==> config.mk <==
export PLATFORM = asap7
export DESIGN_NAME = nand_target_emu_flat
export DESIGN_NICKNAME = d
export VERILOG_FILES = /design/src/rtl/nand_target_emu_if.sv /design/src/rtl/nand_target_emu.sv /design/src/flat_wrapper.sv
export SDC_FILE = /design/constraint.sdc
export NUM_CORES = 1
export LEC_CHECK = 0
export BUFFER_PORTS_ARGS = -buffer_cell BUFx2_ASAP7_75t_R
export CAP_MARGIN = 20
export CORE_UTILIZATION = 40
export CORNER = TC
export CTS_BUF_LIST = BUFx4_ASAP7_75t_R BUFx8_ASAP7_75t_R
export CTS_CLUSTER_SIZE = 20
export DETAILED_ROUTE_END_ITERATION = 10
export SLEW_MARGIN = 20
export SYNTH_ARGS = -nofsm -noshare
export SYNTH_HDL_FRONTEND = slang
export SYNTH_SLANG_ARGS = --single-unit
export TNS_END_PERCENT = 10
==> constraint.sdc <==
# times in ps, capacitances in fF
create_clock -name v_clk0 -period 498 [get_ports v_clk0]
set_input_delay 99.6 -clock v_clk0 [delete_from_list [all_inputs] [get_ports v_clk0]]
set_output_delay 99.6 -clock v_clk0 [all_outputs]
set_load 3 [all_outputs]
==> src/rtl/nand_target_emu_if.sv <==
// NAND async bus bundle between a controller PHY (master) and the target emulator (slave).
interface nand_target_emu_if;
    logic       v_cen;
    logic       v_cle;
    logic       v_ale;
    logic       v_wen;
    logic       v_ren;
    logic       v_wpn;
    logic [7:0] v_dq_in;
    logic [7:0] v_dq_out;
    logic       v_dq_oe;
    logic       v_rbn;

    modport master (
        output v_cen, v_cle, v_ale, v_wen, v_ren, v_wpn, v_dq_in,
        input  v_dq_out, v_dq_oe, v_rbn
    );

    modport slave (
        input  v_cen, v_cle, v_ale, v_wen, v_ren, v_wpn, v_dq_in,
        output v_dq_out, v_dq_oe, v_rbn
    );
endinterface

==> src/rtl/nand_target_emu.sv <==
// Cycle-sampled NAND flash target (ONFI async subset): decodes CLE/ALE/WE#/RE# on v_clk0,
// holds a small page array and drives DQ and R/B#.
//   state      | meaning
//   IDLE       | waiting for a command
//   ADDR       | collecting address cycles for READ / PROGRAM / READ ID
//   DATA_IN    | PROGRAM data cycles fill the page buffer
//   BUSY       | R/B# low, busy counter running
//   DATA_OUT   | page buffer streamed out on RE#
//   ID_OUT     | ID bytes streamed out on RE#
//   STATUS_OUT | status byte driven; RE# rise returns to the prior state
module nand_target_emu #(
    parameter int          PAGE_BYTES  = 16,
    parameter int          NUM_PAGES   = 4,
    parameter int          BUSY_CYCLES = 64,
    parameter logic [39:0] ID_BYTES    = 40'h00_00_A1_D3_2C
) (
    input  logic               v_clk0,
    input  logic               v_rstn0,
    nand_target_emu_if.slave   bus
);
    localparam int CW = (PAGE_BYTES > 1) ? $clog2(PAGE_BYTES) : 1;
    localparam int PW = (NUM_PAGES > 1) ? $clog2(NUM_PAGES) : 1;
    localparam int BW = $clog2(BUSY_CYCLES + 1);
    localparam logic [BW-1:0] BUSY_LOAD = BW'(BUSY_CYCLES);
    localparam logic [13:0]   SYNC_RST  = {1'b1, 1'b0, 1'b0, 1'b1, 1'b1, 1'b1, 8'h00};

    localparam logic [7:0] CMD_RESET   = 8'hFF;
    localparam logic [7:0] CMD_STATUS  = 8'h70;
    localparam logic [7:0] CMD_READ_ID = 8'h90;
    localparam logic [7:0] CMD_READ    = 8'h00;
    localparam logic [7:0] CMD_READ_GO = 8'h30;
    localparam logic [7:0] CMD_PROG    = 8'h80;
    localparam logic [7:0] CMD_PROG_GO = 8'h10;

    typedef enum logic [2:0] {
        S_IDLE, S_ADDR, S_DATA_IN, S_BUSY, S_DATA_OUT, S_ID_OUT, S_STATUS_OUT
    } state_t;

    typedef enum logic [1:0] {OP_READ, OP_PROG, OP_ID} op_t;

    logic [13:0]   sync1_q, sync1_d, sync2_q, sync2_d;
    logic          cen_s, cle_s, ale_s, wen_s, ren_s, wpn_s;
    logic [7:0]    dq_s;
    logic          wen_prev_q, wen_prev_d, ren_prev_q, ren_prev_d;
    logic          we_rise, re_rise;

    state_t        state_q, state_d, prior_q, prior_d;
    state_t        st_base, prior_base, exit_state;
    op_t           op_q, op_d;
    logic [1:0]    addr_cnt_q, addr_cnt_d;
    logic [CW-1:0] col_q, col_d;
    logic [PW-1:0] page_q, page_d;
    logic          fail_q, fail_d;
    logic          to_read_q, to_read_d;
    logic [2:0]    id_idx_q, id_idx_d;
    logic [BW-1:0] busy_cnt_q, busy_cnt_d;
    logic          busy_lock;
    logic [7:0]    pagebuf_q [PAGE_BYTES];
    logic [7:0]    pagebuf_d [PAGE_BYTES];
    logic [7:0]    array_q [NUM_PAGES][PAGE_BYTES];
    logic [7:0]    array_d [NUM_PAGES][PAGE_BYTES];
    logic [7:0]    dq_out_q, dq_out_d;
    logic          dq_oe_q, dq_oe_d;
    logic [7:0]    id_byte;

    function automatic logic [CW-1:0] col_inc(input logic [CW-1:0] c);
        return CW'((32'(c) + 32'd1) % PAGE_BYTES);
    endfunction

    always_comb begin
        sync1_d    = {bus.v_cen, bus.v_cle, bus.v_ale, bus.v_wen, bus.v_ren, bus.v_wpn, bus.v_dq_in};
        sync2_d    = sync1_q;
        wen_prev_d = wen_s;
        ren_prev_d = ren_s;
    end

    assign {cen_s, cle_s, ale_s, wen_s, ren_s, wpn_s, dq_s} = sync2_q;

    // A WE# edge in the same sample as an RE# edge wins; the RE# edge is dropped.
    assign we_rise = !cen_s && wen_s && !wen_prev_q;
    assign re_rise = !cen_s && ren_s && !ren_prev_q && !we_rise;

    always_comb begin
        state_d    = state_q;
        prior_d    = prior_q;
        op_d       = op_q;
        addr_cnt_d = addr_cnt_q;
        col_d      = col_q;
        page_d     = page_q;
        fail_d     = fail_q;
        to_read_d  = to_read_q;
        id_idx_d   = id_idx_q;
        busy_cnt_d = busy_cnt_q;
        pagebuf_d  = pagebuf_q;
        array_d    = array_q;
        exit_state = to_read_q ? S_DATA_OUT : S_IDLE;
        st_base    = state_q;
        prior_base = prior_q;

        // The counter keeps running while STATUS_OUT is parked on top of BUSY.
        if (busy_cnt_q != '0) begin
            busy_cnt_d = busy_cnt_q - 1'b1;
            if (busy_cnt_q == BW'(1)) begin
                if (state_q == S_BUSY) st_base = exit_state;
                if (prior_q == S_BUSY) prior_base = exit_state;
            end
        end
        state_d   = st_base;
        prior_d   = prior_base;
        busy_lock = (st_base == S_BUSY) || (st_base == S_STATUS_OUT && prior_base == S_BUSY);

        if (we_rise) begin
            if (cle_s && !ale_s) begin
                if (dq_s == CMD_RESET) begin
                    state_d    = S_BUSY;
                    busy_cnt_d = BUSY_LOAD;
                    to_read_d  = 1'b0;
                    fail_d     = 1'b0;
                end else if (dq_s == CMD_STATUS) begin
                    state_d = S_STATUS_OUT;
                    if (st_base != S_STATUS_OUT) prior_d = st_base;
                end else if (!busy_lock) begin
                    case (dq_s)
                        CMD_READ_ID: begin
                            state_d    = S_ADDR;
                            op_d       = OP_ID;
                            addr_cnt_d = 2'd0;
                        end
                        CMD_READ: begin
                            state_d    = S_ADDR;
                            op_d       = OP_READ;
                            addr_cnt_d = 2'd0;
                        end
                        CMD_PROG: begin
                            state_d    = S_ADDR;
                            op_d       = OP_PROG;
                            addr_cnt_d = 2'd0;
                            for (int i = 0; i < PAGE_BYTES; i++) pagebuf_d[i] = 8'hFF;
                        end
                        CMD_READ_GO: begin
                            if (st_base == S_ADDR && op_q == OP_READ && addr_cnt_q == 2'd2) begin
                                for (int i = 0; i < PAGE_BYTES; i++) pagebuf_d[i] = array_q[page_q][i];
                                state_d    = S_BUSY;
                                busy_cnt_d = BUSY_LOAD;
                                to_read_d  = 1'b1;
                            end else begin
                                state_d = S_IDLE;
                            end
                        end
                        CMD_PROG_GO: begin
                            if (st_base == S_DATA_IN) begin
                                if (wpn_s) begin
                                    for (int i = 0; i < PAGE_BYTES; i++) array_d[page_q][i] = pagebuf_q[i];
                                    fail_d = 1'b0;
                                end else begin
                                    fail_d = 1'b1;
                                end
                                state_d    = S_BUSY;
                                busy_cnt_d = BUSY_LOAD;
                                to_read_d  = 1'b0;
                            end else begin
                                state_d = S_IDLE;
                            end
                        end
                        default: state_d = S_IDLE;
                    endcase
                end
            end else if (ale_s && !cle_s) begin
                if (st_base == S_ADDR && op_q == OP_ID) begin
                    state_d  = S_ID_OUT;
                    id_idx_d = 3'd0;
                end else if (st_base == S_ADDR && addr_cnt_q == 2'd0) begin
                    col_d      = CW'(32'(dq_s) % PAGE_BYTES);
                    addr_cnt_d = 2'd1;
                end else if (st_base == S_ADDR && addr_cnt_q == 2'd1) begin
                    page_d     = PW'(32'(dq_s) % NUM_PAGES);
                    addr_cnt_d = 2'd2;
                    if (op_q == OP_PROG) state_d = S_DATA_IN;
                end else begin
                    state_d    = S_IDLE;
                    busy_cnt_d = '0;
                end
            end else if (!cle_s && !ale_s) begin
                if (st_base == S_DATA_IN) begin
                    pagebuf_d[col_q] = dq_s;
                    col_d            = col_inc(col_q);
                end else begin
                    state_d    = S_IDLE;
                    busy_cnt_d = '0;
                end
            end
        end else if (re_rise) begin
            case (st_base)
                S_STATUS_OUT: state_d = prior_base;
                S_DATA_OUT:   col_d   = col_inc(col_q);
                S_ID_OUT:     if (id_idx_q < 3'd5) id_idx_d = id_idx_q + 3'd1;
                default:      ;
            endcase
        end
    end

    assign id_byte = (id_idx_q < 3'd5) ? ID_BYTES[8*id_idx_q +: 8] : 8'h00;

    always_comb begin
        dq_oe_d = !cen_s && !ren_s && (state_q inside {S_DATA_OUT, S_ID_OUT, S_STATUS_OUT});
        case (state_q)
            S_DATA_OUT:   dq_out_d = pagebuf_q[col_q];
            S_ID_OUT:     dq_out_d = id_byte;
            S_STATUS_OUT: dq_out_d = {wpn_s, (busy_cnt_q == '0), 5'b0, fail_q};
            default:      dq_out_d = 8'h00;
        endcase
    end

    always_ff @(posedge v_clk0 or negedge v_rstn0) begin
        if (!v_rstn0) begin
            sync1_q    <= SYNC_RST;
            sync2_q    <= SYNC_RST;
            wen_prev_q <= 1'b1;
            ren_prev_q <= 1'b1;
            state_q    <= S_IDLE;
            prior_q    <= S_IDLE;
            op_q       <= OP_READ;
            addr_cnt_q <= 2'd0;
            col_q      <= '0;
            page_q     <= '0;
            fail_q     <= 1'b0;
            to_read_q  <= 1'b0;
            id_idx_q   <= 3'd0;
            busy_cnt_q <= '0;
            dq_out_q   <= 8'h00;
            dq_oe_q    <= 1'b0;
        end else begin
            sync1_q    <= sync1_d;
            sync2_q    <= sync2_d;
            wen_prev_q <= wen_prev_d;
            ren_prev_q <= ren_prev_d;
            state_q    <= state_d;
            prior_q    <= prior_d;
            op_q       <= op_d;
            addr_cnt_q <= addr_cnt_d;
            col_q      <= col_d;
            page_q     <= page_d;
            fail_q     <= fail_d;
            to_read_q  <= to_read_d;
            id_idx_q   <= id_idx_d;
            busy_cnt_q <= busy_cnt_d;
            dq_out_q   <= dq_out_d;
            dq_oe_q    <= dq_oe_d;
        end
    end

    // Storage carries no reset: array contents survive a reset and start undefined.
    always_ff @(posedge v_clk0) begin
        pagebuf_q <= pagebuf_d;
        array_q   <= array_d;
    end

    assign bus.v_dq_out = dq_out_q;
    assign bus.v_dq_oe  = dq_oe_q;
    assign bus.v_rbn    = (busy_cnt_q == '0);
endmodule
==> src/flat_wrapper.sv <==
// flat-port wrapper written by rule: the top's interface ports become plain ports
module nand_target_emu_flat 
#(
    parameter int          PAGE_BYTES  = 16,
    parameter int          NUM_PAGES   = 4,
    parameter int          BUSY_CYCLES = 64,
    parameter logic [39:0] ID_BYTES    = 40'h00_00_A1_D3_2C
)
  (v_clk0, v_rstn0, bus_v_cen, bus_v_cle, bus_v_ale, bus_v_wen, bus_v_ren, bus_v_wpn, bus_v_dq_in, bus_v_dq_out, bus_v_dq_oe, bus_v_rbn);
  nand_target_emu_if bus_i ();
  input  logic v_clk0;
  input  logic v_rstn0;
  input wire logic [$bits(bus_i.v_cen)-1:0] bus_v_cen;
  input wire logic [$bits(bus_i.v_cle)-1:0] bus_v_cle;
  input wire logic [$bits(bus_i.v_ale)-1:0] bus_v_ale;
  input wire logic [$bits(bus_i.v_wen)-1:0] bus_v_wen;
  input wire logic [$bits(bus_i.v_ren)-1:0] bus_v_ren;
  input wire logic [$bits(bus_i.v_wpn)-1:0] bus_v_wpn;
  input wire logic [$bits(bus_i.v_dq_in)-1:0] bus_v_dq_in;
  output wire logic [$bits(bus_i.v_dq_out)-1:0] bus_v_dq_out;
  output wire logic [$bits(bus_i.v_dq_oe)-1:0] bus_v_dq_oe;
  output wire logic [$bits(bus_i.v_rbn)-1:0] bus_v_rbn;
  assign bus_i.v_cen = bus_v_cen;
  assign bus_i.v_cle = bus_v_cle;
  assign bus_i.v_ale = bus_v_ale;
  assign bus_i.v_wen = bus_v_wen;
  assign bus_i.v_ren = bus_v_ren;
  assign bus_i.v_wpn = bus_v_wpn;
  assign bus_i.v_dq_in = bus_v_dq_in;
  assign bus_v_dq_out = bus_i.v_dq_out;
  assign bus_v_dq_oe = bus_i.v_dq_oe;
  assign bus_v_rbn = bus_i.v_rbn;
  nand_target_emu #(.PAGE_BYTES(PAGE_BYTES), .NUM_PAGES(NUM_PAGES), .BUSY_CYCLES(BUSY_CYCLES), .ID_BYTES(ID_BYTES)) u_core (.v_clk0(v_clk0), .v_rstn0(v_rstn0), .bus(bus_i));
endmodule
==> results.txt, run 1 <==
Status = finished, violations left
Failing checks = max-slew violations, negative setup slack
Final Hold Fails = 0
Power, Total = 3680 uW
FP Rows = 130
Max_slew headroom = -0.573
CP startpoint kind = register
Clk slew on worst S/H paths = 16 ps
Num CTS Buffers = 86
Synth unique cells = 38
Reg-to-reg endpoint = u_core.array_q[506]
Cell Chain, Critical Path = BUFx3, AND3x1, BUFx10, AND3x1, AOI21x1
DR vias = 34100
Post-route ant nets = 0
Hpwl dp = 6730 um
PortBufs = 25
Top-level I/O count = 26
First-pass GRT wire length = 17200 um
Core ar. = 1240 um^2
CP endpoint kind = register
Critical Path AT = 597 ps
Crit path max-delay family = flip-flops
Buf/Inv on CP = 2
DRT iter0 DRCs = 646
CP Launch Point = u_core.page_q[0]
Minimum clock period after layout = 521 ps
Post-Synthesis Mean Instance Area = 0.131 um^2
CP max stage cell = DFFASRHQNx1
CP Max Fanout = 128
RSZ-0062 raised after global routing = false
Die ar. = 1390 um^2
Share of power burned in registers = 0.455
Util after Layout = 0.418
Sequential element share of the synthesized area = 0.425
Share of post-route cells with drive strength above 1 = 0.333
Syn Inst Count = 3811
Actual slew at the worst max-slew pin = 503 ps
Wire per inst = 2.77 um
Number of remaining DRC errors = 0
Power density over cell area = 7110 nW/um^2
Worst R2R Path Depth = 5
Initial DRT Pass Iterations = 4
Critical path depth = 5
All-layer global routing usage = 0.0981
Crit path largest cell delay = 123 ps
Setup ws final = -23.1 ps
Cell Area, Synth = 498 um^2
Sw Pwr = 970 uW
MaxCap Viol Count = 0
Most used cell along the critical path = AND3x1
Vias in the first global route = 29700
# H-tree levels = 3
Worst min-delay path class = in2reg
Clock latency on the worst-skew pair = 97 ps
Peak supply drop = 0.00243 V
Leakage Power = 0.557 uW
RR Startpoint = u_core.page_q[0]
Vias per cell = 8.15
CP Data Required Time = 574 ps
Final Max Tran Viols = 76
CTS sink count = 707
Area growth syn-to-layout = 3.89%
Count of warnings emitted by yosys = 1
Hold Slack = 20.8 ps
Flops & latches, synth = 707
Cts repair resizes = 0
Setup CP Type = reg2reg
Switching Fraction = 0.263
Ys async rst share = 0.0948
Antenna fix cells = 0
Fin crit share = 1.05
Logic pwr share = 0.148
Routability cong. = 0.581
Nets = 3812
Worst Clk Skew = 7.33 ps
Die W = 37.3 um
Chip height = 37.3 um
Clock power frac = 0.397
Max Root-Sink Buffers = 3
Clock root cell = BUFx8
Worst R2R Setup Slack = -23 ps
Internal power = 2710 uW
Initial core utilization = 0.403
Clock tree from TritonCTS = done
Critical path destination = u_core.array_q[506]
Setup-failing EPs final = 41
Most common flop cell mapped by yosys = DFFHQNx1
Gr ovfl total = 0
Drt total wl = 11600 um
Largest net degree at the start of global routing = 129
Fmax = 1920 MHz
TNS Setup = -490 ps
## routing by layer
metal  track usage  routed length (um)  share of wire
M2           0.245                4830           0.42
M3           0.198                5600           0.48
M4          0.0187                1010          0.087
M5          0.0142                 160          0.014
M6               0                   0              0
M7               0                   0              0
## registers in the layout, summed over array words and instances (netlist names)
register             cells
u_core.addr_cnt_q        2
u_core.array_q         512
u_core.bus.v_dq_oe       1
u_core.bus.v_dq_out      8
u_core.busy_cnt_q        7
u_core.col_q             4
u_core.fail_q            1
u_core.id_idx_q          3
u_core.op_q              2
u_core.page_q            2
u_core.pagebuf_q       128
u_core.prior_q           3
u_core.ren_prev_q        1
u_core.state_q           3
u_core.sync1_q          14
u_core.sync2_q          14
u_core.to_read_q         1
u_core.wen_prev_q        1
## Yosys cell counts (all sizes together) (4+ instances only)
library cell  number  share of area
DFFHQN           640           0.37
AOI21            248          0.058
NAND2            600           0.11
NOR2              36         0.0063
AND3             174          0.031
AND5              11         0.0029
OR5                5         0.0012
AO32               4        0.00094
AO21             187          0.033
OR3              155          0.027
INV              333          0.029
OA211            222          0.052
AND4              23         0.0047
OR4               11         0.0023
AND2             134          0.024
BUF              297          0.059
OAI21              7         0.0016
OR2                6         0.0011
DFFASRHQN         67          0.051
OA21             631           0.13
## worst min-delay path by stage
| stage | startpoint | to | slack (ps) | depth (start not counted) |
|---|---|---|---|---|
| 4_1_cts | bus_v_dq_in[2] | u_core.sync1_q[2] | 11 | 2 |
| 3_3_place_gp | u_core.sync1_q[10] | u_core.sync2_q[10] | 47 | 1 |
| 6_report | bus_v_wpn | u_core.sync1_q[8] | 21 | 2 |
| 2_1_floorplan | u_core.sync1_q[0] | u_core.sync2_q[0] | 47 | 1 |
| 3_5_place_dp | u_core.sync1_q[5] | u_core.sync2_q[5] | 47 | 1 |
| 5_1_grt | bus_v_dq_in[7] | u_core.sync1_q[7] | 11 | 2 |
## cells by family after synthesis
logic type | count (synthesis) | synth area share
AOI/OAI and AO/OA | 1312 | 0.279
xor gates and xnor gates | 2 | 0.000644
buffers and inverters | 630 | 0.0883
DFF | 707 | 0.425
other | 1 | 0.0000878
and+or+nand+nor | 1159 | 0.206
## power groups by stage
stage                     registers, uW  logic [uW]  clock network [uW]
final                              1680         545                1460
after global routing               1670         567                1540
after CTS                          1680         543                1480
after detailed placement           1720         540                   0
after global placement             1720         540                   0
after floorplan                    1720         457                   0
## worst register-to-register path, delay by kind of cell (launching register included)
kind,cells,stage delay [ps]
AO/OA/AOI/OAI,1,15
AND/OR/NAND/NOR,2,260
flip-flops,1,123
buffers and inverters,2,104
## through the flow
stage | setup slack (ps) | area [um^2] | cells
4_1_cts | 54.4 | 518 | 4185
3_5_place_dp | 57.2 | 494 | 4020
2_1_floorplan | 123 | 501 | 3877
5_1_grt | 40.7 | 518 | 4185
3_3_place_gp | 58.6 | 494 | 4020
6_report | -23.1 | 518 | 4185
## cell usage in the layout (no fill, tap or decap), types with 3 or more instances in the layout
| cell | n |
|---|---|
| AO22x1 | 3 |
| AND2x2 | 134 |
| AND3x1 | 174 |
| AO32x1 | 4 |
| DFFHQNx1 | 640 |
| OR3x1 | 155 |
| NOR2x1 | 36 |
| OA21x2 | 631 |
| BUFx8 | 111 |
| AO221x1 | 3 |
| AOI21x1 | 248 |
| AND4x1 | 23 |
| TIEHIx1 | 67 |
| BUFx4 | 25 |
| OR2x2 | 6 |
| OA211x2 | 222 |
| INVx3 | 9 |
| INVx2 | 9 |
| OR4x1 | 11 |
| OR5x1 | 5 |
| BUFx6f | 27 |
| AO21x1 | 187 |
| DFFASRHQNx1 | 67 |
| NAND2x1 | 600 |
| INVx1 | 329 |
| NAND3x1 | 3 |
| BUFx2 | 39 |
| BUFx10 | 7 |
| AND5x1 | 10 |
| BUFx3 | 54 |
| OAI21x1 | 7 |
## final cells by class
cell class              instances  area (um^2)
clock buffers                 136         22.0
repair buffers                128         13.4
multi-input cells            2473          242
tie cells                      67         2.93
flip-flops and latches        707          212
well taps                     326         9.51
fillers                      6121          720
clock inverters                15        0.991
inverters                     333         14.7
## what timing repair did
action,in CTS,in global routing
setup buffers,0,0
endpoints found under the hold margin,14,0
hold buffers,14,0
No activity file was read; power rests on OpenSTA's default activity.
==> run 2, diff against run 1 <==
--- a/config.mk
+++ b/config.mk
@@ -5,11 +5,13 @@
 export SDC_FILE = /design/constraint.sdc
 export NUM_CORES = 1
 export LEC_CHECK = 0
+export ABC_AREA = 1
 export BUFFER_PORTS_ARGS = -buffer_cell BUFx2_ASAP7_75t_R
 export CAP_MARGIN = 20
 export CORE_UTILIZATION = 40
 export CORNER = TC
 export CTS_BUF_LIST = BUFx4_ASAP7_75t_R BUFx8_ASAP7_75t_R
+export CTS_CLUSTER_DIAMETER = 25
 export CTS_CLUSTER_SIZE = 20
 export DETAILED_ROUTE_END_ITERATION = 10
 export SLEW_MARGIN = 20
==> run 2 against run 1 <==
- the flow now finishes without violations
- cell count is 5.4% higher
- utilization is 0.72 points lower
- sequential cell count did not move
- largest cell class unchanged
==> results.txt, run 2 <==
Status = finished, final reports clean
Sequential element share of the synthesized area = 0.387
CP Data Required Time = 584 ps
Share of post-route cells with drive strength above 1 = 0.0902
Hpwl dp = 7580 um
Gr ovfl total = 0
Reg with most FFs = u_core.array_q
Count leader, synth = NAND2x1
Top cell type's share of synthesized area = 0.341
FF+latch area = 212 um^2
Die ar. = 1520 um^2
Actual slew at the worst max-slew pin = 233 ps
Synth area leader = DFFHQNx1
Max FFs per register = 512
DRT iter0 DRCs = 516
CP endpoint kind = register
Ys async rst share = 0.0948
Peak supply drop = 0.00205 V
Initial core utilization = 0.403
Final Hold Fails = 0
Minimum clock period after layout = 456 ps
Worst Clk Skew = 9.14 ps
All-layer global routing usage = 0.0915
MaxCap Viol Count = 0
Num CTS Buffers = 41
Core ar. = 1360 um^2
Clock root cell = BUFx8
# H-tree levels = 2
Compound-Gate Fraction of Synth Area = 0.271
Worst min-delay path class = in2reg
Leakage Power = 0.532 uW
Area of the multi-input gates = 283 um^2
Most common flop cell mapped by yosys = DFFHQNx1
M4 Resource Use GR = 0.0175
Simple-gate share of the synthesized area = 0.245
Largest registers = u_core.array_q (512), u_core.pagebuf_q (128)
CTS sink count = 707
RSZ-0062 raised after global routing = false
Routability cong. = 0.568
Drt total wl = 11700 um
Cell Area, Synth = 547 um^2
Chip height = 39.0 um
Fin crit share = 0.915
Top-level I/O count = 26
GRT M2 Usage = 0.235
Wire per inst = 2.65 um
Synth top area cells = DFFHQNx1 (34%), OAI21x1 (18%), NAND2x1 (14%), DFFASRHQNx1 (4.6%), NAND3x1 (4.0%)
Clock tree from TritonCTS = done
Final Max Tran Viols = 0
Adder-Cell Fraction of Synth Area = 0
XOR/XNOR Fraction of Synth Area = 0.000586
Commonest non-fill, non-tap cells in the layout = NAND2x1 (893), OAI21x1 (825), DFFHQNx1 (640), INVx1 (484), AOI22x1 (141)
Nets = 4076
First-pass GRT wire length = 17600 um
DR vias = 34100
PortBufs = 25
Clk slew on worst S/H paths = 24 ps
FP Rows = 136
Post-synth top cells = NAND2x1 (893), OAI21x1 (825), DFFHQNx1 (640)
Count of warnings emitted by yosys = 1
Max Root-Sink Buffers = 3
Largest family of logic cells by synthesized area = compound AO/OA/AOI/OAI gates
# fillers = 6660
Initial DRT Pass Iterations = 4
Placed Cells incl. Taps = 4341
Post-route ant nets = 0
Antenna fix cells = 0
Clock latency on the worst-skew pair = 97 ps
Most common cell after layout, fill and taps aside = NAND2x1
Largest net degree at the start of global routing = 81
Vias per cell = 7.73
Max_slew headroom = 0.273
Die W = 39.0 um
CP startpoint kind = register
Power density over cell area = 5270 nW/um^2
Setup CP Type = reg2reg
CP Max Fanout = 52
Final Instance Count excl. Fillers = 4410
Critical Path AT = 541 ps
Vias in the first global route = 29700
Fmax = 2200 MHz
Syn Inst Count = 4073
Synth unique cells = 37
GR Layer Usage M3 = 0.182
TNS Setup = 0 ps
Number of remaining DRC errors = 0
Flops & latches, synth = 707
Setup-failing EPs final = 0
Grt peak-use layer = M2
Area growth syn-to-layout = 1.90%
Post-Synthesis Mean Instance Area = 0.134 um^2
## run 2: critical path, cell delays in order, from the launching register on
cell	delay, ps
DFFASRHQNx1	79
AND2x2	33
NAND2x1	25
NOR2x1	29
NAND3x2	32
NOR2x2	19
NAND2x2	30
NOR2x2	38
BUFx10	43
NAND2x1	42
OAI21x1	16
## run 2: final timing paths
check                              startpoint                     end  slack, ps  cells after the start
setup / recovery            u_core.sync2_q[3]      u_core.array_q[25]         42                     10
hold / removal                      bus_v_wpn       u_core.sync1_q[8]         17                      2
setup reg to reg            u_core.sync2_q[3]      u_core.array_q[25]         42                     10
hold reg to reg            u_core.sync1_q[11]      u_core.sync2_q[11]         44                      1
max in group asynchronous             v_rstn0  u_core.bus.v_dq_out[2]        335                      2
min in group asynchronous             v_rstn0    u_core.busy_cnt_q[0]         35                      1
## run 2: repair_timing
| item | in CTS | in global routing |
|---|---|---|
| resized for setup | 0 | 0 |
| endpoints found under the hold margin | 14 | 0 |
| endpoints found under the setup margin | 0 | 0 |
| setup buffers | 0 | 0 |
| hold buffers | 14 | 0 |
## run 2: final cells by class
| type | instances | share of cell area |
|---|---|---|
| tie cells | 67 | 0.00526 |
| multi-input cells | 2574 | 0.507 |
| clock buffers | 50 | 0.0148 |
| inverters | 503 | 0.0401 |
| flip-flops and latches | 707 | 0.380 |
| well taps | 341 | 0.0178 |
| clock inverters | 2 | 0.000863 |
| repair buffers | 166 | 0.0340 |
## run 2: stage by stage
step | hold WS [ps] | util | total power (uW) | cell area [um^2] | worst slack (ps)
2_1_floorplan | 46.6 | - | 2070 | 550 | 148
3_3_place_gp | 46.9 | 0.403 | 2150 | 547 | 71.8
3_5_place_dp | 47.0 | 0.403 | 2150 | 547 | 64.4
4_1_cts | 8.17 | 0.410 | 2960 | 556 | 64.2
5_1_grt | 6.46 | 0.411 | 3020 | 558 | 27.8
6_report | 17.4 | 0.411 | 2940 | 558 | 42.5
## run 2: logic make-up (layout without fill, tap and decap cells)
kind of cell,Yosys count,after routing
buf+inv,791,721
compound gates,1207,1207
simple gates,1365,1365
flops,707,707
xor+xnor,2,2
other cells,1,67
## run 2: report_power, final
group	switching, uW	internal (uW)	leakage [uW]
logic	284	107	0.373
clock network	529	325	0.0114
registers	17.1	1670	0.147
## run 2: metal layers
layer  vias to the layer above  wire length [um]
M7                           -                 0
M6                           0                 0
M5                           0               144
M4                          84               889
M3                        1292              5630
M2                       19500              5010
M1                       13200                 -
